$ cat src/rtl/l2_fwd_lookup_if.sv
// Parser-side metadata stream into the L2 forwarding stage and its forwarded output.
// master = upstream/driver side, slave = the forwarding stage.
interface l2_fwd_lookup_if;
  logic         metadata_in_valid;
  logic [133:0] metadata_in;
  logic         ready_in;
  logic         tbl_clear;
  logic         metadata_out_valid;
  logic [133:0] metadata_out;
  logic         ready_out;

  modport master (
    output metadata_in_valid, metadata_in, ready_in, tbl_clear,
    input  metadata_out_valid, metadata_out, ready_out
  );

  modport slave (
    input  metadata_in_valid, metadata_in, ready_in, tbl_clear,
    output metadata_out_valid, metadata_out, ready_out
  );
endinterface

$ cat src/rtl/l2_fwd_lookup.sv
// L2 forwarding: learns smac->port, looks up dmac, patches the egress bitmap into metadata word 0.
// 2-cycle latency per word (word 0 also waits for word 1); no internal backpressure.
module l2_fwd_lookup #(
  parameter int IDX_W     = 4,
  parameter int NUM_PORTS = 8
) (
  input logic            clk,
  input logic            reset,
  l2_fwd_lookup_if.slave bus
);

  localparam int         DEPTH     = 1 << IDX_W;
  localparam logic [7:0] PORT_MASK = 8'((16'd1 << NUM_PORTS) - 16'd1);

  typedef enum logic [1:0] {
    S_IDLE = 2'd0,
    S_META = 2'd1,
    S_PKT  = 2'd2
  } state_t;

  typedef struct packed {
    logic [47:0] mac;
    logic [3:0]  port;
  } ent_t;

  state_t             r_state;
  state_t             w_state_nxt;
  logic               w_mark_hdr;

  logic [133:0]       r_s_word;
  logic               r_s_valid;
  logic               r_s_hdr;

  logic [DEPTH-1:0]   r_tbl_vld;
  ent_t               r_tbl [DEPTH];

  logic               w_in_vld;
  logic [1:0]         w_in_tag;
  logic [47:0]        w_dmac;
  logic [47:0]        w_smac;
  logic [IDX_W-1:0]   w_idx_d;
  logic [IDX_W-1:0]   w_idx_s;
  logic [3:0]         w_in_port;
  ent_t               w_ent;
  logic               w_hold;
  logic               w_hdr_out;
  logic               w_word1;
  logic               w_hit;
  logic               w_learn;
  logic [7:0]         w_excl;
  logic [7:0]         w_bitmap;
  logic [133:0]       w_out_word;

  assign w_in_vld  = bus.metadata_in_valid;
  assign w_in_tag  = bus.metadata_in[133:132];
  assign w_dmac    = bus.metadata_in[127:80];
  assign w_smac    = bus.metadata_in[79:32];
  assign w_idx_d   = w_dmac[IDX_W-1:0];
  assign w_idx_s   = w_smac[IDX_W-1:0];
  assign w_in_port = r_s_word[123:120];
  assign w_ent     = r_tbl[w_idx_d];
  assign w_word1   = (w_in_tag == 2'b11);

  // A staged word 0 is parked until word 1 shows up, since its bitmap depends on word 1.
  assign w_hold    = r_s_valid && r_s_hdr && !w_in_vld;
  assign w_hdr_out = r_s_valid && r_s_hdr && w_in_vld;
  assign w_learn   = w_hdr_out && w_word1 && !w_smac[40];

  // Stream tracker: state register
  always_ff @(posedge clk or negedge reset) begin
    if (!reset) begin
      r_state <= S_IDLE;
    end else begin
      r_state <= w_state_nxt;
    end
  end

  // Stream tracker: next state
  always_comb begin
    w_state_nxt = r_state;
    if (w_in_vld) begin
      case (r_state)
        S_IDLE:  if (w_in_tag == 2'b01) w_state_nxt = S_META;
        S_META:  if (w_in_tag == 2'b00) w_state_nxt = S_PKT;
        S_PKT:   if (w_in_tag == 2'b10) w_state_nxt = S_IDLE;
        default: w_state_nxt = S_IDLE;
      endcase
    end
  end

  // Stream tracker: outputs
  always_comb begin
    w_mark_hdr = 1'b0;
    if (w_in_vld && (r_state == S_IDLE) && (w_in_tag == 2'b01)) begin
      w_mark_hdr = 1'b1;
    end
  end

  // Lookup reads pre-edge table contents; a same-cycle learn is not visible here.
  always_comb begin
    w_excl = ~(8'd1 << w_in_port);
    w_hit  = r_tbl_vld[w_idx_d] && (w_ent.mac == w_dmac) && !w_dmac[40];
    if (w_word1 && w_hit) begin
      w_bitmap = (8'd1 << w_ent.port) & w_excl & PORT_MASK;
    end else begin
      w_bitmap = PORT_MASK & w_excl;
    end
    w_out_word = r_s_word;
    if (r_s_hdr) begin
      w_out_word[119:112] = w_bitmap;
    end
  end

  always_ff @(posedge clk or negedge reset) begin
    if (!reset) begin
      r_s_word  <= '0;
      r_s_valid <= 1'b0;
      r_s_hdr   <= 1'b0;
    end else if (!w_hold) begin
      r_s_word  <= bus.metadata_in;
      r_s_valid <= w_in_vld;
      r_s_hdr   <= w_mark_hdr;
    end
  end

  always_ff @(posedge clk or negedge reset) begin
    if (!reset) begin
      bus.metadata_out_valid <= 1'b0;
      bus.metadata_out       <= '0;
      bus.ready_out          <= 1'b1;
    end else begin
      bus.ready_out <= bus.ready_in;
      if (w_hold) begin
        bus.metadata_out_valid <= 1'b0;
      end else begin
        bus.metadata_out_valid <= r_s_valid;
        bus.metadata_out       <= w_out_word;
      end
    end
  end

  // Clear first, then the learn re-validates its own index on the same edge.
  always_ff @(posedge clk or negedge reset) begin
    if (!reset) begin
      r_tbl_vld <= '0;
    end else begin
      if (bus.tbl_clear) r_tbl_vld <= '0;
      if (w_learn)       r_tbl_vld[w_idx_s] <= 1'b1;
    end
  end

  always_ff @(posedge clk) begin
    if (w_learn) begin
      r_tbl[w_idx_s] <= '{mac: w_smac, port: w_in_port};
    end
  end

endmodule

$ cat src/flat_wrapper.sv
// flat-port wrapper written by rule: the top's interface ports become plain ports
module l2_fwd_lookup_flat 
#(
  parameter int IDX_W     = 4,
  parameter int NUM_PORTS = 8
)
  (clk, reset, bus_metadata_in_valid, bus_metadata_in, bus_ready_in, bus_tbl_clear, bus_metadata_out_valid, bus_metadata_out, bus_ready_out);
  l2_fwd_lookup_if bus_i ();
  input logic clk;
  input logic reset;
  input wire logic [$bits(bus_i.metadata_in_valid)-1:0] bus_metadata_in_valid;
  input wire logic [$bits(bus_i.metadata_in)-1:0] bus_metadata_in;
  input wire logic [$bits(bus_i.ready_in)-1:0] bus_ready_in;
  input wire logic [$bits(bus_i.tbl_clear)-1:0] bus_tbl_clear;
  output wire logic [$bits(bus_i.metadata_out_valid)-1:0] bus_metadata_out_valid;
  output wire logic [$bits(bus_i.metadata_out)-1:0] bus_metadata_out;
  output wire logic [$bits(bus_i.ready_out)-1:0] bus_ready_out;
  assign bus_i.metadata_in_valid = bus_metadata_in_valid;
  assign bus_i.metadata_in = bus_metadata_in;
  assign bus_i.ready_in = bus_ready_in;
  assign bus_i.tbl_clear = bus_tbl_clear;
  assign bus_metadata_out_valid = bus_i.metadata_out_valid;
  assign bus_metadata_out = bus_i.metadata_out;
  assign bus_ready_out = bus_i.ready_out;
  l2_fwd_lookup #(.IDX_W(IDX_W), .NUM_PORTS(NUM_PORTS)) u_core (.clk(clk), .reset(reset), .bus(bus_i));
endmodule
$ cat config.mk
export PLATFORM = asap7
export DESIGN_NAME = l2_fwd_lookup_flat
export DESIGN_NICKNAME = d
export VERILOG_FILES = /design/src/rtl/l2_fwd_lookup_if.sv /design/src/rtl/l2_fwd_lookup.sv /design/src/flat_wrapper.sv
export SDC_FILE = /design/constraint.sdc
export NUM_CORES = 1
export LEC_CHECK = 0
export BUFFER_PORTS_ARGS = -buffer_cell BUFx2_ASAP7_75t_R
export CAP_MARGIN = 20
export CORE_MARGIN = 1.5
export CORE_UTILIZATION = 30
export CORNER = TC
export DETAILED_ROUTE_END_ITERATION = 12
export GPL_TIMING_DRIVEN = 0
export PLACE_DENSITY_LB_ADDON = 0.1
export SETUP_SLACK_MARGIN = 2.0
export SKIP_CTS_REPAIR_TIMING = 1
export SLEW_MARGIN = 20
export SYNTH_ARGS = -nofsm -noshare
export SYNTH_HDL_FRONTEND = slang
export SYNTH_SLANG_ARGS = --single-unit
$ cat constraint.sdc
# times in ps, capacitances in fF
create_clock -name clk -period 519 [get_ports clk]
set_input_delay 103.8 -clock clk [delete_from_list [all_inputs] [get_ports clk]]
set_output_delay 103.8 -clock clk [all_outputs]
set_load 2 [all_outputs]
Word-level counts from Yosys, hierarchy flattened. Memories as Yosys holds them, arrays and structs flattened. Cells that the tools add are included.

Memories: 1. Output and inout port bits: 136. Bits in writable memories: 832. Input bits: 139. Bits in registers: 290. Word-level logic and storage cells: 59.

Equality and inequality tests: 9. Magnitude comparators: 3. Shift-type cells: 2. Bitwise gates (word level): 3. Reductions and logical operators: 17. Mux-type cells: 16.

Memory list: u_core.r_tbl (words 16, width 52, read ports 1, clocked after memory_dff 0, write ports 1, RTL line l2_fwd_lookup.sv:35) `ent_t r_tbl [DEPTH];`.

Operator list (count): 48-bit == test (1); 16-bit 2-to-1 mux (2); 8-bit 2-to-1 mux (2); 16-bit OR (1); 1-bit by 4-bit left shift with 8-bit output, first input constant (2); 1-bit logical AND (11); 4-bit by 5-bit less-than comparator with 1-bit output, second input constant (2); 8-bit AND (1); 8-bit NOT (1); 2-bit == test, second input constant (3); 1-bit 2-to-1 mux (6); 2-bit 2-to-1 mux (3); 2-bit by 1-bit != test with 1-bit output, second input constant (3); 2-bit case mux with 3 select lines (1); 1-bit binary-select mux with 4-bit select (1); 1-bit demux with 4-bit select (1); 2-bit by 1-bit == test with 1-bit output, second input constant (2); 4-bit by 1-bit greater-or-equal comparator with 1-bit output, second input constant (1); 2-bit logical NOT (2); 4-bit AND reduction (1); 1-bit logical NOT (3).

Longest topological paths before layout. Gate-level depths: netlist of the first run.

Depth after elaboration: 7. Depth in mapped cells: 15. Gate-level depth less buffers: 10.

Worst setup path after synthesis of the first run. OpenSTA, ideal clock, no wires.

Kind: input to register. Start: in bus_metadata_in[80]. End: reg, netlist name u_core.bus.metadata_out[112]. Cell stages on the path: 13. Setup slack: 17.3 ps. Data required time: 510.6 ps. Arrival: 493.3 ps. Path through: BUFx6f INVx3 BUFx6f BUFx12f AO21x1 AO22x1 OR3x1 AO33x2 OR5x1 OR4x1 OR5x1 OR4x2 OA21x2.

Longest elaborated chain between the ends: 7. Elaborated cells between the ends (all ways): 11.

RTL lines: from (decl) (RTL line flat_wrapper.sv:12) `input wire logic [$bits(bus_i.metadata_in)-1:0] bus_metadata_in;`; memory read 16 x 52 bit / 1-bit binary-select mux with 4-bit select (equally long branches); 48-bit == test / 1-bit 2-to-1 mux (equally long branches) (RTL line l2_fwd_lookup.sv:102) `w_hit = r_tbl_vld[w_idx_d] && (w_ent.mac == w_dmac) && !w_dmac[40];`; 1-bit logical AND (2 in series) (RTL line l2_fwd_lookup.sv:102); 1-bit logical AND (RTL line l2_fwd_lookup.sv:103) `if (w_word1 && w_hit) begin`; 8-bit 2-to-1 mux * (RTL line l2_fwd_lookup.sv:103); 8-bit 2-to-1 mux * (RTL line l2_fwd_lookup.sv:109) `if (r_s_hdr) begin`.

Mark *: on every way between the ends. The rest lies on a longest branch, timed or not. The select of a mux whose other input is x is not followed. A chain may end at the register's enable or synchronous reset.

Worst setup path after layout of the first run.
Start: in bus_metadata_in[82]. End: reg, netlist name u_core.bus.metadata_out[115].

Longest elaborated chain between the ends: 7. Elaborated cells between the ends (all ways): 11.

RTL lines (RTL line): memory read 16 x 52 bit / 1-bit binary-select mux with 4-bit select (equally long branches); 48-bit == test / 1-bit 2-to-1 mux (equally long branches) (l2_fwd_lookup.sv:102); 1-bit logical AND (2 in series) (l2_fwd_lookup.sv:102); 1-bit logical AND (l2_fwd_lookup.sv:103); 8-bit 2-to-1 mux * (l2_fwd_lookup.sv:103); 8-bit 2-to-1 mux * (l2_fwd_lookup.sv:109).

Marked as above.

==> out/qor.csv, run 1 <==
stage;metric;value;unit
drt;drt-total-wl;32200;µm
worst_setup_path;crit_path_end;u_core.bus.metadata_out[115];
power;p_sw_frac;0.252;
sta;fin_tns_setup;-87.6;ps
power;p_int;4.40;mW
global_routing;grt_pass1_wl;40800;µm
min_path;hold_class;input port to asynchronous set/reset pin;
worst_setup_path;crit_arrival;618;ps
logic_synthesis;syn_area_per_cell;0.134;µm²
sta;min_period_over_period;1.03;
clock_tree;cts_buffers;67;
place;gp_congestion;0.646;
logic_synthesis;yosysWarnings;1;
sta;slew_violations;0;
power;p_clk_frac;0.434;
worst_setup_path;r2r_setup_slack;14;ps
die;die_w;52.3;µm
cells_and_area;synthToLayoutAreaGrowth;12.3;%
clock_tree;clk_latency;101;ps
die;core_area;2420;µm²
logic_synthesis;yosysUniqueCellTypes;42;
cells_and_area;drive_gt1_frac;0.257;
worst_setup_path;worst_path_most_repeated_cell;BUFx2;
clock_tree;htree_levels;3;
logic_synthesis;syn_inst;5453;
place;dpl.cell_count;6473;
worst_setup_path;critical_path_class;input port to flop;
power;pwr-share-seq;0.444;
drt;ant_nets;0;
logic_synthesis;async_flop_share;0.258;
worst_setup_path;timing.rr.end;u_core.r_tbl[9][40];
worst_setup_path;required;604;ps
die;die-area;2730;µm²
drt;avgViaCountPerCell;8.79;
logic_synthesis;synthFlopType;DFFHQNx1;
drt;dr.first_iter.drc_count;1305;
worst_setup_path;path_delay_family;simple AND/OR/NAND/NOR gates;
power;powerDensity;7200;nW/µm²
sta;clock.fmax;1.88;GHz
worst_setup_path;crit_slowest_cell;BUFx2;
logic_synthesis;ys_seq_area_frac;0.484;
outcome;violations;setup timing;
worst_setup_path;startpoint;bus_metadata_in[82];
die;pin_count;275;
worst_setup_path;r2r_cells;8;
worst_setup_path;crit_chain;BUFx6f -> BUFx2 -> BUFx2 -> OA211x2 -> OA33x2 -> NAND2x1 -> NOR2x1 -> OR3x1 -> OR4x1 -> OR4x2 -> OA21x2;
power;ir_drop;3.27;mV
sta;rsz0062_at_grt;false;
place;pre_cts_ws;-167;ps
sta;slew_headroom;0.441;
drt;drc;0;
clock_tree;clk_pin_slew;16;ps
power;power;5.89;mW
place;io_buffers;271;
global_routing;grt.total_usage;0.135;
drt;drtPass1Iterations;8;
outcome;status;finished with violations;
worst_setup_path;crit_cells;11;
worst_setup_path;r2r-start;u_core.r_s_hdr;
cells_and_area;antenna_cells;0;
cells_and_area;post-route-util;0.338;
worst_setup_path;worst_setup_path_start_kind;input port;
die;start_util;0.301;
cells_and_area;final_nets;6236;
worst_setup_path;max_stage_delay;66;ps
power;p_leak;721;nW
die;die_h;52.3;µm
drt;wire_per_inst;4.87;µm
sta;tightest_slew;179;ps
logic_synthesis;syn_area;729;µm²
global_routing;grt_max_degree;78;
clock_tree;cts-root-buf;BUFx16f;
power;combPwrFrac;0.123;
place;dp_hpwl;23300;µm
sta;finalHoldViolCount;0;
drt;vias;58100;
sta;setup_ws;-14.0;ps
global_routing;overflow;0;
worst_setup_path;endpoint_kind;flop;
job;maxCapViolCount;0;
sta;skew;11.3;ps
worst_setup_path;path_max_fanout;10;
sta;finalSetupViolCount;8;
die;fp-row-count;182;
clock_tree;clock_sinks;1122;
clock_tree;cts_tree;built;
logic_synthesis;ys_seq_elements;1122;
sta;period_minus_slack;533;ps
global_routing;grt_pass1_vias;46100;
cells_and_area;fin_cells;6607;
power;switchingPower;1.48;mW
clock_tree;cts_buffer_depth;3;
worst_setup_path;cp.buffers_inverters;3;
-- per-stage QoR --
step	hold slack, ps	cell area, µm²
final	10.5	818
after detailed placement	49.6	776
after global placement	49.6	774
after global routing	2.35	818
after floorplan	48.4	741
after CTS	-12.8	814
-- cells by family (layout without fill, tap and decap cells) --
| logic type | after synthesis | in the layout | share of synthesized area |
|---|---|---|---|
| xor+xnor | 17 | 17 | 0.00374 |
| flops | 1122 | 1122 | 0.484 |
| buf+inv | 869 | 1278 | 0.0721 |
| simple gates | 1805 | 1805 | 0.218 |
| compound gates | 1639 | 1639 | 0.222 |
| other cells | 1 | 290 | 0.0000600 |
-- synth_stat cells, types with 2 or more instances --
master	instances	area [µm²]
AO221x1	9	1.31
AOI22x1	4	0.583
NOR3x1	3	0.481
OAI21x1	46	5.37
NAND2x1	527	46.1
AO22x1	39	5.12
OR4x1	18	1.84
OA211x2	239	27.9
AND2x2	177	15.5
OR5x1	6	0.700
BUFx6f	8	1.17
OA21x2	212	21.6
BUFx12f	2	0.525
XNOR2x2	3	0.481
DFFHQNx1	832	243
INVx3	2	0.146
INVx1	419	18.3
DFFASRHQNx1	290	110
AND5x1	3	0.350
AO33x2	24	3.50
AOI21x1	32	3.73
XOR2x2	14	2.25
BUFx4f	5	0.583
AOI211x1	2	0.350
AND3x1	248	21.7
NOR2x1	674	59.0
AND4x1	7	0.714
OR2x2	20	1.75
AO21x1	1000	87.5
AO32x1	3	0.350
OA221x2	2	0.467
BUFx2	416	30.3
OR3x1	120	10.5
OA33x2	13	1.90
BUFx3	17	1.49
OAI22x1	11	1.60
-- metal layers --
layer	vias up	global-route usage	wire (µm)
M5	13	0.0231	797
M3	4354	0.271	15100
M1	19100	-	-
M7	-	0.000565	16
M6	6	0.000855	31
M4	413	0.0541	3700
M2	34200	0.312	12600
-- power by group through the flow --
stage                     Sequential [mW]  Clock, mW  Combinational, mW
after floorplan                      2.68          0              0.454
after global placement               2.70          0              0.698
after detailed placement             2.69          0              0.702
after CTS                            2.62       2.56              0.705
after global routing                 2.61       2.63              0.744
final                                2.61       2.55              0.721
-- final cells by class --
cell class	instances	area, µm²
tie	290	12.7
buffer	448	36.8
fill	11600	1600
timing repair buffer	286	22.6
inverter	421	18.5
tap	456	13.3
clock inverter	9	1.21
clock buffer	114	36.5
multi-input combinational	3461	324
sequential	1122	353
-- sequential cells by signal, indices dropped and copies added, names as in the netlist --
register / flops
u_core.bus.metadata_out: 134
u_core.r_s_word: 134
u_core.r_s_hdr: 1
u_core.r_state: 2
u_core.bus.metadata_out_valid: 1
u_core.r_tbl: 832
u_core.bus.ready_out: 1
u_core.r_tbl_vld: 16
u_core.r_s_valid: 1
-- how the worst min path moves through the flow --
stage	startpoint	to	depth (start not counted)
CTS	bus_ready_in	u_core.bus.ready_out	1
global route	reset	u_core.r_s_word[116]	1
global placement	u_core.r_tbl[5][6]	u_core.r_tbl[5][6]	1
floorplan	u_core.r_tbl[4][6]	u_core.r_tbl[4][6]	1
finish	reset	u_core.r_s_word[116]	1
detailed placement	u_core.r_tbl[5][6]	u_core.r_tbl[5][6]	1
-- cell usage in the layout (no fill, tap or decap), types with 6 or more instances in the layout --
| master | instances |
|---|---|
| INVx1 | 417 |
| AO22x1 | 39 |
| AND2x2 | 174 |
| OAI21x1 | 46 |
| OA211x2 | 239 |
| AO221x1 | 9 |
| OAI22x1 | 11 |
| BUFx16f | 9 |
| OA21x2 | 212 |
| BUFx2 | 642 |
| AOI21x1 | 32 |
| AO33x2 | 24 |
| OR4x1 | 18 |
| XOR2x2 | 14 |
| AO21x1 | 1000 |
| BUFx3 | 58 |
| AND4x1 | 7 |
| INVx3 | 6 |
| NOR2x1 | 671 |
| BUFx6f | 19 |
| OR2x2 | 20 |
| BUFx12f | 8 |
| TIEHIx1 | 290 |
| BUFx10 | 7 |
| OA33x2 | 13 |
| BUFx4f | 26 |
| OR3x1 | 120 |
| DFFHQNx1 | 832 |
| AND3x1 | 248 |
| NAND2x1 | 522 |
| BUFx24 | 70 |
| DFFASRHQNx1 | 290 |
Note: power is estimated with default switching activity, not from simulation.
==> inputs of run 2 (changes only) <==
Settings changed: CORE_ASPECT_RATIO set to 2, CORE_UTILIZATION 30 to 59.
==> run 2 against run 1 <==
Against the previous run:
- the flow still finishes with violations (setup timing)
- clock-buffer cell count shrank 34
- utilization grew 32 points
- maximum frequency grew 0.54%
- critical endpoint is now u_core.bus.metadata_out[116]
==> out/qor.csv, run 2 (synthesis results as in run 1) <==
stage;metric;value;unit
outcome;status;finished with violations;
outcome;violations;setup timing;
drt;vias;57300;
clock_tree;clock_sinks;1122;
drt;wl_m3;13400;µm
power;powerDensity;6640;nW/µm²
place;dpl.cell_count;6383;
place;gp_congestion;0.768;
cells_and_area;fin_area;802;µm²
cells_and_area;top_regs;u_core.r_tbl x832, u_core.bus.metadata_out x134, u_core.r_s_word x134;
sta;fin_tns_setup;-73.8;ps
drt;top_layer;M7;
cells_and_area;top_register;u_core.r_tbl;
job;maxCapViolCount;0;
global_routing;grt.total_usage;0.215;
place;dp_hpwl;20500;µm
worst_setup_path;crit_chain;BUFx2 -> BUFx3 -> BUFx2 -> NAND2x2 -> OA33x2 -> NAND2x1 -> AO32x1 -> OR5x1 -> OR4x1 -> OR5x1 -> OR4x2 -> OA21x2;
cells_and_area;post-route-util;0.655;
die;core_area;1220;µm²
worst_setup_path;crit_arrival;613;ps
global_routing;overflow;0;
die;die_w;27.8;µm
worst_setup_path;required;602;ps
cells_and_area;fin_cells;6479;
worst_setup_path;path_delay_family;simple AND/OR/NAND/NOR gates;
sta;setup_ws;-11.1;ps
sta;finalSetupViolCount;8;
worst_setup_path;worst_setup_path_start_kind;input port;
die;fp-row-count;183;
min_path;hold_class;input port to flop;
drt;m2Wirelength;6580;µm
worst_setup_path;cp.buffers_inverters;3;
sta;skew;14.8;ps
worst_setup_path;critical_path_class;input port to flop;
drt;drtPass1Iterations;5;
drt;wire_per_inst;4.22;µm
die;start_util;0.595;
sta;slew_violations;0;
sta;tightest_slew;169;ps
die;die-area;1470;µm²
worst_setup_path;max_stage_delay;62;ps
power;p_leak;700;nW
worst_setup_path;path_max_fanout;10;
cells_and_area;antenna_cells;0;
sta;period_minus_slack;530;ps
sta;min_period_over_period;1.02;
clock_tree;cts_buffers;51;
global_routing;grt_pass1_wl;35900;µm
drt;route.m4.wl;4020;µm
drt;drt-total-wl;27400;µm
global_routing;grt_pass1_vias;48700;
place;io_buffers;271;
clock_tree;cts_tree;built;
global_routing;grt_max_degree;70;
sta;whs;7.44;ps
drt;ant_nets;0;
drt;avgViaCountPerCell;8.85;
cells_and_area;most-common-layout-cells;1000 x AO21x1, 832 x DFFHQNx1, 673 x NOR2x1;
cells_and_area;largest_register_ffs;832;
clock_tree;cts_buffer_depth;3;
clock_tree;clk_latency;102;ps
clock_tree;clk_pin_slew;17;ps
cells_and_area;final_nets;6210;
die;die_h;52.7;µm
sta;clock.fmax;1.89;GHz
cells_and_area;drive_gt1_frac;0.251;
sta;slew_headroom;0.473;
sta;finalHoldViolCount;0;
clock_tree;cts-root-buf;BUFx16f;
die;pin_count;275;
cells_and_area;final_common_cell;AO21x1;
power;ir_drop;5.39;mV
sta;rsz0062_at_grt;false;
worst_setup_path;crit_slowest_cell;OR4x2;
clock_tree;htree_levels;2;
place;pre_cts_ws;-113;ps
drt;drc;0;
power;power;5.33;mW
worst_setup_path;endpoint_kind;flop;
drt;dr.first_iter.drc_count;1705;
cells_and_area;synthToLayoutAreaGrowth;10.1;%
place;place_area;773;µm²
## run 2: cell types whose count changed in the layout (fill, tap and decap cells not counted), sizes merged
cell     previous run  this run
BUF               848       804
INV               428       436
CKINVDC             2         0
## run 2: final cells by class
class,instances,area (µm²)
fill,6584,423
buffer,448,34.8
tap,366,10.7
multi-input combinational,3461,324
timing repair buffer,276,21.7
clock buffer,80,26.4
sequential,1122,353
clock inverter,15,1.06
inverter,421,18.5
tie,290,12.7
## run 2: final timing paths
kind                            depth (start not counted)  slack [ps]                           end                 from
max in group asynchronous                               4         208          u_core.bus.ready_out                reset
worst max-delay path                                   12         -11  u_core.bus.metadata_out[116]  bus_metadata_in[81]
min in group asynchronous                               1          11   u_core.bus.metadata_out[77]                reset
worst min register to register                          1          50           u_core.r_tbl[14][6]  u_core.r_tbl[14][6]
worst max register to register                          8          15           u_core.r_tbl[9][32]       u_core.r_s_hdr
worst min-delay path                                    1           7          u_core.bus.ready_out         bus_ready_in
## run 2: where the power goes
group          internal, mW  total, mW  leakage, nW  switching (mW)
registers              2.55       2.61          230          0.0586
logic                 0.284      0.690          427           0.406
clock network          1.14       2.03         43.1           0.896
total                  3.97       5.33          700            1.36
## run 2: layer usage
layer / GRT usage / up-vias
M2: 0.376 / 30900
M1: - / 19000
M3: 0.453 / 6008
M6: 0.00238 / 44
M5: 0.148 / 89
M7: 0.0141 / -
M4: 0.0680 / 1320
==> inputs of run 3 (changes only) <==
==> constraint.sdc (replaced) <==
# times in ps, capacitances in fF
create_clock -name clk -period 519 [get_ports clk]
set_input_delay 51.9 -clock clk [delete_from_list [all_inputs] [get_ports clk]]
set_output_delay 51.9 -clock clk [all_outputs]
set_load 2 [all_outputs]
==> run 3 against run 2 <==
Against the previous run:
- the run ends with hold timing, setup timing unresolved
- utilization rose by 1.0 points
- flip-flop and latch count did not move
- sequential share of layout area fell by 0.69 points
- clock power barely moved
- worst setup slack improved by 8.9 ps
- first-iteration DRC count fell by 1.2%
- global-route usage did not move
- final area rose by 1.6%
- non-clock buffer count rose by 187
- register-to-register slack barely moved
- clock skew rose by 1.7 ps
- worst hold slack got worse by 8.1 ps
- critical path type unchanged
- largest cell class unchanged
- largest power group unchanged
==> out/qor.csv, run 3 (synthesis results as in run 1) <==
stage;metric;value;unit
worst_setup_path;endpoint_kind;flop;
place;gp_congestion;0.768;
sta;rsz0062_at_grt;false;
drt;wire_per_inst;4.13;µm
power;p_sw_frac;0.256;
worst_setup_path;r2r-start;u_core.r_s_hdr;
drt;m2Wirelength;6660;µm
worst_setup_path;crit_path_end;u_core.bus.metadata_out[116];
cells_and_area;top_regs;u_core.r_tbl x832, u_core.bus.metadata_out x134, u_core.r_s_word x134;
power;p_leak;711;nW
drt;drt-total-wl;27500;µm
worst_setup_path;crit_chain;BUFx2 -> BUFx3 -> BUFx2 -> NAND2x1 -> OA33x2 -> NAND2x1 -> AO32x1 -> OR5x1 -> OR4x1 -> OR5x1 -> OR4x2 -> OA21x2;
sta;finalSetupViolCount;3;
worst_setup_path;startpoint;bus_metadata_in[81];
sta;setup_ws;-2.27;ps
cells_and_area;antenna_cells;0;
worst_setup_path;r2r_setup_slack;16;ps
global_routing;overflow;0;
sta;fin_tns_setup;-4.79;ps
cells_and_area;top_register;u_core.r_tbl;
worst_setup_path;crit_slowest_cell;NAND2x1;
drt;avgViaCountPerCell;8.75;
place;dpl.cell_count;6383;
drt;drtPass1Iterations;5;
worst_setup_path;r2r_cells;8;
outcome;status;finished with violations;
die;die_w;27.8;µm
min_path;hold_class;input port to flop;
sta;clock.fmax;1.92;GHz
clock_tree;clk_latency;103;ps
place;io_buffers;271;
sta;finalHoldViolCount;3;
global_routing;grt.total_usage;0.215;
clock_tree;cts_buffer_depth;3;
global_routing;grt_pass1_vias;48700;
power;ir_drop;5.39;mV
global_routing;grt_max_degree;70;
clock_tree;cts_buffers;51;
cells_and_area;fin_cells;6666;
drt;drc;0;
worst_setup_path;path_max_fanout;10;
die;pin_count;275;
power;p_int;3.98;mW
worst_setup_path;max_stage_delay;84;ps
die;core_area;1220;µm²
worst_setup_path;critical_path_class;input port to flop;
cells_and_area;synthToLayoutAreaGrowth;11.8;%
die;fp-row-count;183;
cells_and_area;most-common-layout-cells;1000 x AO21x1, 887 x BUFx2, 832 x DFFHQNx1;
power;switchingPower;1.37;mW
sta;period_minus_slack;521;ps
clock_tree;cts-root-buf;BUFx16f;
drt;ant_nets;0;
sta;whs;-0.684;ps
die;die_h;52.7;µm
clock_tree;clock_sinks;1122;
cells_and_area;final_nets;6397;
power;pwr-share-seq;0.487;
place;dp_hpwl;20500;µm
cells_and_area;largest_register_ffs;832;
sta;min_period_over_period;1.00;
sta;tightest_slew;159;ps
power;combPwrFrac;0.133;
drt;dr.first_iter.drc_count;1685;
drt;vias;58300;
drt;wl_m3;13400;µm
drt;route.m4.wl;4020;µm
sta;skew;16.4;ps
cells_and_area;final_common_cell;AO21x1;
worst_setup_path;timing.rr.end;u_core.r_tbl[9][32];
power;p_clk_frac;0.380;
worst_setup_path;required;601;ps
worst_setup_path;crit_arrival;604;ps
job;maxCapViolCount;0;
clock_tree;cts_tree;built;
global_routing;grt_pass1_wl;35900;µm
die;start_util;0.595;
outcome;violations;hold timing, setup timing;
clock_tree;htree_levels;2;
sta;slew_violations;0;
power;powerDensity;6570;nW/µm²
die;die-area;1470;µm²
clock_tree;clk_pin_slew;20;ps
worst_setup_path;worst_setup_path_start_kind;input port;
cells_and_area;drive_gt1_frac;0.272;
sta;slew_headroom;0.502;
## run 3: final cells by class
| class | count | area, µm² |
|---|---|---|
| Inverter | 421 | 18.5 |
| Timing Repair Buffer | 463 | 35.4 |
| Fill cell | 6479 | 410 |
| Clock inverter | 15 | 1.06 |
| Sequential cell | 1122 | 353 |
| Buffer | 448 | 34.1 |
| Multi-Input combinational cell | 3461 | 323 |
| Clock buffer | 80 | 26.4 |
| Tap cell | 366 | 10.7 |
| Tie cell | 290 | 12.7 |
## run 3: per-layer routing
metal	track usage	up-vias	share of wire
M7	0.0141	-	0.0080
M6	0.00238	40	0.0027
M5	0.148	89	0.11
M4	0.0680	1342	0.15
M3	0.453	6066	0.49
M2	0.376	31400	0.24
M1	-	19400	-
## run 3: power by group through the flow
| stage | clock network (mW) | logic [mW] | registers [mW] |
|---|---|---|---|
| floorplan | 0 | 0.454 | 2.68 |
| global placement | 0 | 0.661 | 2.69 |
| detailed placement | 0 | 0.669 | 2.69 |
| CTS | 2.01 | 0.672 | 2.61 |
| global route | 2.07 | 0.727 | 2.61 |
| finish | 2.03 | 0.713 | 2.61 |
## run 3: stage by stage
step | setup WS [ps] | area (µm²) | hold WS (ps) | power [mW] | util
CTS | 35.9 | 801 | -55.4 | 5.29 | 0.654
finish | -2.27 | 815 | -0.684 | 5.35 | 0.665
floorplan | 69.2 | 741 | 25.2 | 3.14 | -
detailed placement | -61.5 | 773 | 49.9 | 3.36 | 0.632
global placement | -363 | 772 | 49.9 | 3.35 | 0.630
global route | 18.2 | 815 | 0.129 | 5.40 | 0.665
## run 3: worst max-delay path: cells and delay by family
family                 cells  cell delay (ps)
and+or+nand+nor            6              307
buffers and inverters      3               91
AOI/OAI and AO/OA          3              135
## run 3: worst min-delay path by stage
stage / start / to / cells past startpoint
after floorplan: reset / u_core.bus.ready_out / 0
after global placement: u_core.r_tbl[2][5] / u_core.r_tbl[2][5] / 1
after detailed placement: u_core.r_tbl[10][5] / u_core.r_tbl[10][5] / 1
after CTS: bus_ready_in / u_core.bus.ready_out / 1
after global routing: bus_metadata_in[118] / u_core.r_s_word[118] / 3
final: bus_metadata_in[119] / u_core.r_s_word[119] / 3
